`src/rtl/reg_serial_tx.sv`:
```
// Serial transmitter for the data register readback path.
// Frame: start bit (0), width data bits MSB-first, stop bit (1); the line idles high.
// The parallel value is snapshotted when a request is accepted. Requests made while a
// frame is in flight are dropped.
module reg_serial_tx #(
  parameter int unsigned width        = 12,
  parameter int unsigned clks_per_bit = 434
) (
  input  logic             clk,
  input  logic             reset_n,
  input  logic [width-1:0] data,
  input  logic             start,
  output logic             tx,
  output logic             busy,
  output logic             done
);

  localparam int unsigned CntW = $clog2(clks_per_bit);
  localparam int unsigned BitW = (width > 1) ? $clog2(width) : 1;

  typedef enum logic [1:0] {StIdle, StStart, StData, StStop} state_e;

  state_e            state_q, state_d;
  logic [CntW-1:0]   cycle_cnt_q, cycle_cnt_d;
  logic [BitW-1:0]   bit_cnt_q, bit_cnt_d;
  logic [width-1:0]  shift_q, shift_d;
  logic              tx_q, tx_d;
  logic              busy_q, busy_d;
  logic              done_q, done_d;

  logic              cnt_last;
  logic              bit_last;
  logic [width-1:0]  shifted;

  assign cnt_last = (cycle_cnt_q == CntW'(clks_per_bit - 1));
  assign bit_last = (bit_cnt_q == BitW'(width - 1));
  assign shifted  = shift_q << 1;

  // Next-state and registered-output logic for the frame sequencer.
  always_comb begin
    state_d     = state_q;
    cycle_cnt_d = cycle_cnt_q;
    bit_cnt_d   = bit_cnt_q;
    shift_d     = shift_q;
    tx_d        = tx_q;
    busy_d      = busy_q;
    done_d      = 1'b0;

    unique case (state_q)
      StIdle: begin
        tx_d   = 1'b1;
        busy_d = 1'b0;
        if (start) begin
          shift_d     = data;
          state_d     = StStart;
          cycle_cnt_d = '0;
          tx_d        = 1'b0;
          busy_d      = 1'b1;
        end
      end
      StStart: begin
        if (cnt_last) begin
          state_d     = StData;
          bit_cnt_d   = '0;
          cycle_cnt_d = '0;
          tx_d        = shift_q[width-1];
        end else begin
          cycle_cnt_d = cycle_cnt_q + CntW'(1);
        end
      end
      StData: begin
        if (cnt_last) begin
          cycle_cnt_d = '0;
          if (bit_last) begin
            state_d = StStop;
            tx_d    = 1'b1;
          end else begin
            // Drop the bit just sent and present the next MSB.
            shift_d   = shifted;
            tx_d      = shifted[width-1];
            bit_cnt_d = bit_cnt_q + BitW'(1);
          end
        end else begin
          cycle_cnt_d = cycle_cnt_q + CntW'(1);
        end
      end
      StStop: begin
        if (cnt_last) begin
          state_d     = StIdle;
          cycle_cnt_d = '0;
          busy_d      = 1'b0;
          done_d      = 1'b1;
        end else begin
          cycle_cnt_d = cycle_cnt_q + CntW'(1);
        end
      end
      default: begin
        state_d = StIdle;
        tx_d    = 1'b1;
        busy_d  = 1'b0;
      end
    endcase
  end

  // State and output registers; reset abandons any frame in flight.
  always_ff @(posedge clk) begin
    if (!reset_n) begin
      state_q     <= StIdle;
      cycle_cnt_q <= '0;
      bit_cnt_q   <= '0;
      shift_q     <= '0;
      tx_q        <= 1'b1;
      busy_q      <= 1'b0;
      done_q      <= 1'b0;
    end else begin
      state_q     <= state_d;
      cycle_cnt_q <= cycle_cnt_d;
      bit_cnt_q   <= bit_cnt_d;
      shift_q     <= shift_d;
      tx_q        <= tx_d;
      busy_q      <= busy_d;
      done_q      <= done_d;
    end
  end

  assign tx   = tx_q;
  assign busy = busy_q;
  assign done = done_q;

endmodule
```
`config.mk`:
```
export PLATFORM = asap7
export DESIGN_NAME = reg_serial_tx
export DESIGN_NICKNAME = d
export VERILOG_FILES = /design/src/rtl/reg_serial_tx.sv
export SDC_FILE = /design/constraint.sdc
export NUM_CORES = 1
export LEC_CHECK = 0
export ABC_AREA = 1
export BUFFER_PORTS_ARGS = -buffer_cell BUFx4_ASAP7_75t_R
export CAP_MARGIN = 20
export CORE_ASPECT_RATIO = 1.2
export CORE_MARGIN = 1
export CORE_UTILIZATION = 54
export CORNER = BC
export CTS_CLUSTER_SIZE = 40
export DETAILED_ROUTE_END_ITERATION = 8
export PLACE_DENSITY_LB_ADDON = 0.1
export SLEW_MARGIN = 10
export SYNTH_ARGS = -nofsm -noshare
export SYNTH_HDL_FRONTEND = slang
export SYNTH_SLANG_ARGS = --single-unit
```
`constraint.sdc`:
```
# times in ps, capacitances in fF
create_clock -name clk -period 175 [get_ports clk]
set_input_delay 26.25 -clock clk [delete_from_list [all_inputs] [get_ports clk]]
set_output_delay 26.25 -clock clk [all_outputs]
set_load 2 [all_outputs]
```
==> results.json, run 1 <==
{
  "status": "finished, final reports clean",
  "wl_m4_um": 27,
  "drt-m2-wl_um": 173,
  "drt-total-wl_um": 486,
  "hold_viol": 0,
  "path_clk_slew_ps": 23,
  "critPathRequiredTime_ps": 202,
  "yosysUniqueCellTypes": 25,
  "dr.pass1.iters": 2,
  "max_slew_margin_pct": 81.4,
  "start_kind": "register",
  "holdCritPathClass": "primary input to register",
  "synthTopCellsByArea": "DFFHQNx1 29%, NAND3x1 11%, AOI21x1 10%",
  "grt_util_all_layers_pct": 7.17,
  "slew_violations": 0,
  "yosysTopAreaCell": "DFFHQNx1",
  "grt_overflow": 0,
  "insertion_delay_ps": 38,
  "tightest_slew_ps": 59.6,
  "holdPathStages": 3,
  "drive_above_1_share_pct": 25.4,
  "cts_hold_buffers": 0,
  "fin_crit_sh_pct": 96.0,
  "die_area_um2": 89.5,
  "crit_path_end_kind": "register",
  "post_dp_cell_area_um2": 34.5,
  "cts_made_buffers": 5,
  "clock_skew_ps": 3.44,
  "post-dp-hpwl_um": 391,
  "ant_nets": 0,
  "clock-root-buffer": "BUFx2",
  "leakage_nw": 21.2,
  "synth_ff_type": "DFFHQNx1",
  "die_w_um": 8.81,
  "reg2reg_from": "state_q[1]",
  "synth_common_cells": "32 x INVx1, 30 x DFFHQNx1, 30 x NOR2x1, 27 x AOI21x1, 23 x NAND2x1",
  "final.setup.worst_slack_ps": 7.03,
  "yosysTopAreaCellShare_pct": 29.1,
  "syn_area_um2": 30.0,
  "arrival_ps": 195,
  "coreArea_um2": 52.9,
  "h-tree-depth": 2,
  "port_buffers": 17,
  "r2r_slack_ps": 7,
  "async_reset_ff_share_pct": 0,
  "worstPathMaxFanout": 12,
  "reg2reg_depth": 8,
  "syn_area_per_cell_um2": 0.122,
  "ys_ff_latch": 30,
  "grt_pass1_wl_um": 814,
  "vias": 2019,
  "final-setup-viol-count": 0,
  "cts_tree": "done",
  "drv_cap": 0,
  "drt_drc_violations_left": 0,
  "ys_warn_count": 1,
  "seq_area_frac_synth_pct": 29.1,
  "cts_buffer_depth": 2,
  "max_freq_mhz": 5950,
  "syn-num-nets": 261,
  "grt_pass1_vias": 1988,
  "n_antenna_cell": 0,
  "min_to": "state_q[0]",
  "power_density_nw_per_um2": 41800,
  "final_nets": 298,
  "dp.cells": 333,
  "path_class": "register to register",
  "synth.most_common_cell": "INVx1",
  "wire_per_inst_um": 1.42,
  "dr_wl_m3_um": 272,
  "die_h_um": 10.2,
  "fin_area_um2": 35.6,
  "drt_iter0_markers": 50,
  "initial_core_util_pct": 56.8,
  "vdd_drop_max_v": 0.00915,
  "rr_endpoint": "shift_q[7]",
  "clock_sinks": 30,
  "grt_max_degree": 23,
  "top_layer": "M5",
  "area_growth_pct": 18.5,
  "worstHoldStart": "reset_n",
  "setup_tns_ps": 0,
  "num_rows": 29,
  "gp_congestion": 0.522,
  "vias_per_cell": 5.90,
  "dp_slack_ps": 4.63,
  "rsz0062_at_grt": "false",
  "synthCells": 246,
  "fin_cells": 342,
  "num_io_pins": 18,
  "timing.final.crit_period_ps": 168
}
-- per-stage QoR --
step | utilization [%] | hold WS (ps) | power, mW
2_1_floorplan | - | 26.9 | 1.15
3_3_place_gp | 65.4 | 43.4 | 1.27
3_5_place_dp | 65.4 | 43.9 | 1.28
4_1_cts | 67.1 | 3.56 | 1.48
5_1_grt | 67.3 | 4.07 | 1.53
6_report | 67.3 | 6.24 | 1.49
-- worst max-delay path by stage --
| stage | start | endpoint | cells after the start |
|---|---|---|---|
| finish | state_q[1] | shift_q[7] | 8 |
| global route | cycle_cnt_q[1] | cycle_cnt_q[8] | 6 |
| CTS | cycle_cnt_q[1] | cycle_cnt_q[8] | 6 |
| detailed placement | state_q[0] | shift_q[7] | 7 |
| global placement | cycle_cnt_q[1] | busy | 6 |
| floorplan | cycle_cnt_q[4] | shift_q[0] | 7 |
-- timing repair --
action / in CTS / in global routing
setup endpoints to repair: 0 / 19
resized for setup: 0 / 3
setup buffers: 0 / 1
-- critical path, cell delays in order (launching register included) --
cell and delay (ps):
DFFHQNx1 48, INVx2 11, NAND2x2 19, INVx4 13, NAND2x2 13, NAND2x2 10, INVx3 18, OAI21x1 12
AOI21x1 9
-- logic make-up (layout without fill, tap and decap cells) --
| family | count (synthesis) | after routing | synth area share, % |
|---|---|---|---|
| simple gates | 95 | 95 | 34.9 |
| compound gates | 71 | 71 | 25.6 |
| buf+inv | 49 | 87 | 9.81 |
| flops | 30 | 30 | 29.1 |
| xor+xnor | 1 | 1 | 0.534 |
-- registers in the layout, indices dropped and copies added, names as in the netlist --
signal / flops
cycle_cnt_q: 9
done: 1
state_q: 2
tx: 1
busy: 1
bit_cnt_q: 4
shift_q: 12
-- cell type report --
type / count / area (um^2)
sequential: 30 / 8.79
fill: 294 / 17.3
multi-input combinational: 167 / 18.3
timing repair buffer: 41 / 4.07
clock inverter: 1 / 0.0729
clock buffer: 7 / 0.831
inverter: 38 / 1.79
tap: 58 / 1.69
-- power by group --
group	internal (mW)	switching, mW
logic	0.324	0.526
clock network	0.118	0.0952
registers	0.367	0.0546
total	0.810	0.676
-- layout by cell type (no fill, tap or decap) --
| cell type | count |
|---|---|
| OAI21x1 | 18 |
| AND4x1 | 1 |
| INVx3 | 2 |
| AND2x2 | 3 |
| OR4x1 | 2 |
| NAND3x1 | 21 |
| DFFHQNx1 | 27 |
| XOR2x2 | 1 |
| AO21x1 | 20 |
| BUFx2 | 5 |
| AND3x1 | 6 |
| NAND2x1 | 23 |
| NAND2x2 | 4 |
| NOR3x1 | 4 |
| BUFx6f | 4 |
| INVx2 | 4 |
| AOI21x1 | 27 |
| DFFHQNx2 | 3 |
| BUFx4 | 17 |
| OA211x2 | 1 |
| INVx1 | 32 |
| INVx4 | 1 |
| AOI211x1 | 1 |
| NOR2x1 | 30 |
| BUFx3 | 20 |
| OA21x2 | 4 |
| BUFx12 | 2 |
| NOR2x2 | 1 |
-- layer usage --
layer,vias to the layer above,track usage (%)
M1,872,-
M6,0,0
M3,66,17.1
M2,1067,13.3
M5,0,1.92
M7,-,0
M4,14,1.94
No activity file was read; power rests on OpenSTA's default activity.
==> run 2, diff against run 1 <==
--- a/config.mk
+++ b/config.mk
@@ -10,7 +10,7 @@
 export CAP_MARGIN = 20
 export CORE_ASPECT_RATIO = 1.2
 export CORE_MARGIN = 1
-export CORE_UTILIZATION = 54
+export CORE_UTILIZATION = 45
 export CORNER = BC
 export CTS_CLUSTER_SIZE = 40
 export DETAILED_ROUTE_END_ITERATION = 8
==> results.json, run 2 (synthesis gave the netlist of run 1 again) <==
{
  "layout_commonest_cell": "INVx1",
  "drv_cap": 0,
  "rr_endpoint": "cycle_cnt_q[5]",
  "rsz0062_at_grt": "false",
  "h-tree-depth": 2,
  "path_class": "register to register",
  "leakage_nw": 21.9,
  "crit_path_end_kind": "register",
  "ant_nets": 0,
  "nFillCells": 377,
  "vdd_drop_max_v": 0.00838,
  "power_density_nw_per_um2": 40700,
  "clock-root-buffer": "BUFx2",
  "path_clk_slew_ps": 22,
  "layout_common_cells": "32 x INVx1, 30 x NOR2x1, 30 x BUFx3, 27 x AOI21x1, 27 x DFFHQNx1",
  "grt_overflow": 0,
  "critPathRequiredTime_ps": 203,
  "grt_pass1_wl_um": 849,
  "biggestRegsByFlops": "shift_q (12), cycle_cnt_q (9), bit_cnt_q (4)",
  "drt_iter0_markers": 32,
  "gp_congestion": 0.501,
  "worstPathMaxFanout": 6,
  "grt_max_degree": 14,
  "die_w_um": 9.46,
  "whs_ps": 7.21,
  "num_io_pins": 18,
  "dr.pass1.iters": 3,
  "num_rows": 32,
  "setup_tns_ps": 0,
  "area_growth_pct": 20.9,
  "post-dp-hpwl_um": 387,
  "vias_per_cell": 5.66,
  "drive_above_1_share_pct": 27.6,
  "max_slew_margin_pct": 80.8,
  "drt-total-wl_um": 498,
  "final-setup-viol-count": 0,
  "port_buffers": 17,
  "tightest_slew_ps": 61.3,
  "fin_crit_sh_pct": 96.5,
  "reg2reg_from": "state_q[0]",
  "die_h_um": 10.9,
  "holdCritPathClass": "primary input to register",
  "vias": 2021,
  "cts_buffer_depth": 2,
  "largest_reg_flops": 12,
  "slew_violations": 0,
  "drt_drc_violations_left": 0,
  "clock_skew_ps": 2.82,
  "timing.final.crit_period_ps": 169,
  "r2r_slack_ps": 6,
  "insertion_delay_ps": 37,
  "initial_core_util_pct": 47.0,
  "endpoint": "cycle_cnt_q[5]",
  "cts_made_buffers": 5,
  "hold_viol": 0,
  "regMostFlops": "shift_q",
  "grt_pass1_vias": 1954,
  "post_dp_cell_area_um2": 35.0,
  "final_nets": 307,
  "clock_sinks": 30,
  "start_kind": "register",
  "die_area_um2": 104,
  "wire_per_inst_um": 1.39,
  "cts_tree": "done",
  "reg2reg_depth": 6,
  "n_antenna_cell": 0,
  "arrival_ps": 197,
  "fin_area_um2": 36.3,
  "holdPathStages": 3,
  "grt_util_all_layers_pct": 6.33,
  "max_freq_mhz": 5920,
  "critPathLaunch": "state_q[0]",
  "coreArea_um2": 63.9,
  "status": "finished, final reports clean"
}
==> run 2: changes by cell type in the layout (fill, tap and decap cells not counted), sizes merged <==
cell / change
INV: -1
BUF: +10
==> run 2: worst min path at each step <==
| stage | from | end | slack, ps |
|---|---|---|---|
| 3_5_place_dp | busy | busy | 44 |
| 5_1_grt | reset_n | state_q[0] | 5 |
| 2_1_floorplan | reset_n | state_q[0] | 27 |
| 4_1_cts | reset_n | state_q[0] | 4 |
| 3_3_place_gp | busy | busy | 44 |
| 6_report | reset_n | state_q[0] | 7 |
==> run 2: cell type report <==
cell class	instances	area [um^2]	area share, %
well taps	64	1.87	5.14
flip-flops and latches	30	8.79	24.2
inverters	38	1.79	4.94
repair buffers	50	4.80	13.2
multi-input cells	167	18.3	50.5
clock buffers	8	0.714	1.97
==> run 2: critical path: stages (launching register included) <==
cell and delay, ps:
DFFHQNx2 56, NAND2x1 25, INVx2 15, NOR2x1 20, NAND2x1 13, AO21x1 20
AOI21x1 9
==> run 2: timing repair <==
item,4_1_cts,5_1_grt
resized for setup,1,2
setup buffers,0,6
cloned,0,0
hold buffers,0,0
pin swaps,0,1
setup endpoints to repair,1,16
==> run 2: metrics by stage <==
stage | power, mW | cells | utilization (%) | setup slack, ps
final | 1.48 | 357 | 56.8 | 6.10
after global routing | 1.53 | 357 | 56.8 | 0.663
after CTS | 1.46 | 351 | 55.9 | 0.611
after detailed placement | 1.29 | 343 | 54.8 | 3.50
after global placement | 1.29 | 343 | 54.8 | 2.31
after floorplan | 1.15 | 246 | - | 2.12
==> run 2: routing by layer <==
metal	vias to the layer above	global-route usage, %	routed length, um
M7	-	0	0
M6	0	0	0
M5	0	2.09	16
M4	16	1.92	23
M3	55	12.9	255
M2	1060	13.8	203
M1	890	-	-
==> run 2: power breakdown <==
group	leakage, nW	switching (mW)	total (mW)	internal, mW
sequential	5.01	0.0489	0.416	0.367
combinational	16.4	0.538	0.888	0.351
clock	0.478	0.0937	0.173	0.0794
total	21.9	0.680	1.48	0.797
==> run 3, diff against run 2 <==
--- a/config.mk
+++ b/config.mk
@@ -10,9 +10,8 @@
 export CAP_MARGIN = 20
 export CORE_ASPECT_RATIO = 1.2
 export CORE_MARGIN = 1
-export CORE_UTILIZATION = 45
+export CORE_UTILIZATION = 60
 export CORNER = BC
-export CTS_CLUSTER_SIZE = 40
 export DETAILED_ROUTE_END_ITERATION = 8
 export PLACE_DENSITY_LB_ADDON = 0.1
 export SLEW_MARGIN = 10
==> constraint.sdc (replaced) <==
# times in ps, capacitances in fF
create_clock -name clk -period 210 [get_ports clk]
set_input_delay 31.5 -clock clk [delete_from_list [all_inputs] [get_ports clk]]
set_output_delay 31.5 -clock clk [all_outputs]
set_load 2 [all_outputs]
==> results.json, run 3 (synthesis gave the netlist of run 1 again) <==
{
  "fin_area_um2": 33.9,
  "cp_slowest_cell": "DFFHQNx1",
  "worstPathMaxFanout": 11,
  "post-cts-setup-buffers": 0,
  "worst-path-buf-inv": 2,
  "vias": 1974,
  "fin_crit_sh_pct": 89.8,
  "cts_buffer_depth": 2,
  "die_h_um": 9.75,
  "seq_area_um2": 8.75,
  "arrival_ps": 223,
  "cts_hold_buffers": 0,
  "layout_commonest_cell": "INVx1",
  "setup_tns_ps": 0,
  "max_slew_margin_pct": 65.3,
  "slew_violations": 0,
  "dr.pass1.iters": 2,
  "utilization_pct": 69.8,
  "biggestRegsByFlops": "shift_q (12), cycle_cnt_q (9), bit_cnt_q (4)",
  "insertion_delay_ps": 37,
  "die_area_um2": 82.4,
  "final-setup-viol-count": 0,
  "drt-total-wl_um": 453,
  "grt_overflow": 0,
  "num_io_pins": 18,
  "path_clk_slew_ps": 23,
  "timing.final.crit_period_ps": 189,
  "drt_iter0_markers": 29,
  "clock_skew_ps": 3.43,
  "ant_nets": 0,
  "area_growth_pct": 12.9,
  "final.setup.worst_slack_ps": 21.4,
  "cts-resized-gates": 0,
  "multi_input_area_um2": 18.3,
  "clock-root-buffer": "BUFx2",
  "hold_viol": 0,
  "n_antenna_cell": 0,
  "grt_max_degree": 23,
  "dp_slack_ps": 17.2,
  "vdd_drop_max_v": 0.00827,
  "cts_tree": "done",
  "drt_drc_violations_left": 0,
  "crit_path_end_kind": "register",
  "critPathRequiredTime_ps": 244,
  "h-tree-depth": 2,
  "rsz0062_at_grt": "false",
  "gp_congestion": 0.532,
  "port_buffers": 17,
  "initial_core_util_pct": 61.8,
  "path_class": "register to register",
  "drive_above_1_share_pct": 19.8,
  "drv_cap": 0,
  "leakage_nw": 19.2,
  "final_nets": 282,
  "status": "finished, final reports clean",
  "clock_sinks": 30,
  "regMostFlops": "shift_q",
  "largest_reg_flops": 12,
  "max_freq_mhz": 5300,
  "die_w_um": 8.46,
  "post-dp-hpwl_um": 359,
  "whs_ps": 11.3,
  "cp_cell_sequence": "NAND2x2 -> INVx4 -> NAND2x2 -> NAND2x2 -> BUFx3 -> NAND3x1 -> AOI21x1",
  "wire_per_inst_um": 1.40,
  "layout_common_cells": "32 x INVx1, 30 x NOR2x1, 30 x DFFHQNx1, 27 x AOI21x1, 23 x NAND2x1",
  "grt_pass1_vias": 1911,
  "worst_path_most_repeated_cell": "NAND2x2",
  "vias_per_cell": 6.09,
  "grt_pass1_wl_um": 800,
  "post_dp_cell_area_um2": 33.0,
  "grt_util_all_layers_pct": 7.50,
  "start_kind": "register",
  "cts_made_buffers": 5,
  "nFillCells": 283,
  "cp_top_family": "simple AND/OR/NAND/NOR gates",
  "tightest_slew_ps": 111,
  "num_rows": 28,
  "coreArea_um2": 48.6,
  "worst_path_largest_cell_delay_ps": 60,
  "holdCritPathClass": "primary input to register",
  "power_density_nw_per_um2": 34400
}
==> run 3: cell types whose count changed in the layout (fill, tap and decap cells not counted) <==
cell,delta
INVx3,+1
BUFx3,-23
BUFx4f,-3
BUFx6f,-2
BUFx12,+2
DFFHQNx1,+3
DFFHQNx2,-3
==> run 3: metrics by stage <==
step / instances / total power, mW
3_3_place_gp: 316 / 0.996
5_1_grt: 324 / 1.21
3_5_place_dp: 316 / 0.998
4_1_cts: 324 / 1.17
2_1_floorplan: 246 / 0.961
6_report: 324 / 1.16
==> run 3: area by class of cell <==
cell class | instances | area share, %
well taps | 56 | 4.82
flip-flops and latches | 30 | 25.8
multi-input cells | 167 | 54.1
repair buffers | 25 | 7.35
clock inverters | 1 | 0.215
clock buffers | 7 | 2.45
inverters | 38 | 5.29
==> run 3: metal layers <==
metal | GRT usage, % | part of all wire, % | wire (um) | vias up
M1 | - | - | - | 840
M2 | 15.6 | 38 | 174 | 1066
M3 | 16.2 | 54 | 245 | 51
M4 | 2.03 | 4.6 | 21 | 17
M5 | 2.25 | 2.6 | 12 | 0
M7 | 0 | 0 | 0 | -
M6 | 0 | 0 | 0 | 0
==> run 3: worst register-to-register path: cells and delay by family (launching register included) <==
family	cells	stage delay (ps)
buffers and inverters	2	41
DFF	1	60
and+or+nand+nor	4	77
AOI/OAI and AO/OA	1	9
==> run 3: path summary, 6_finish.rpt <==
path,from,to,slack [ps],cells past startpoint
min,reset_n,state_q[0],11,3
max,state_q[0],shift_q[5],21,7
max reg2reg,state_q[0],shift_q[5],21,7
min reg2reg,busy,busy,45,3
==> run 3: power by group <==
group | leakage, nW | internal [mW] | total, mW | switching, mW
registers | 4.88 | 0.303 | 0.351 | 0.0475
clock network | 0.723 | 0.0986 | 0.180 | 0.0811
logic | 13.6 | 0.214 | 0.634 | 0.421
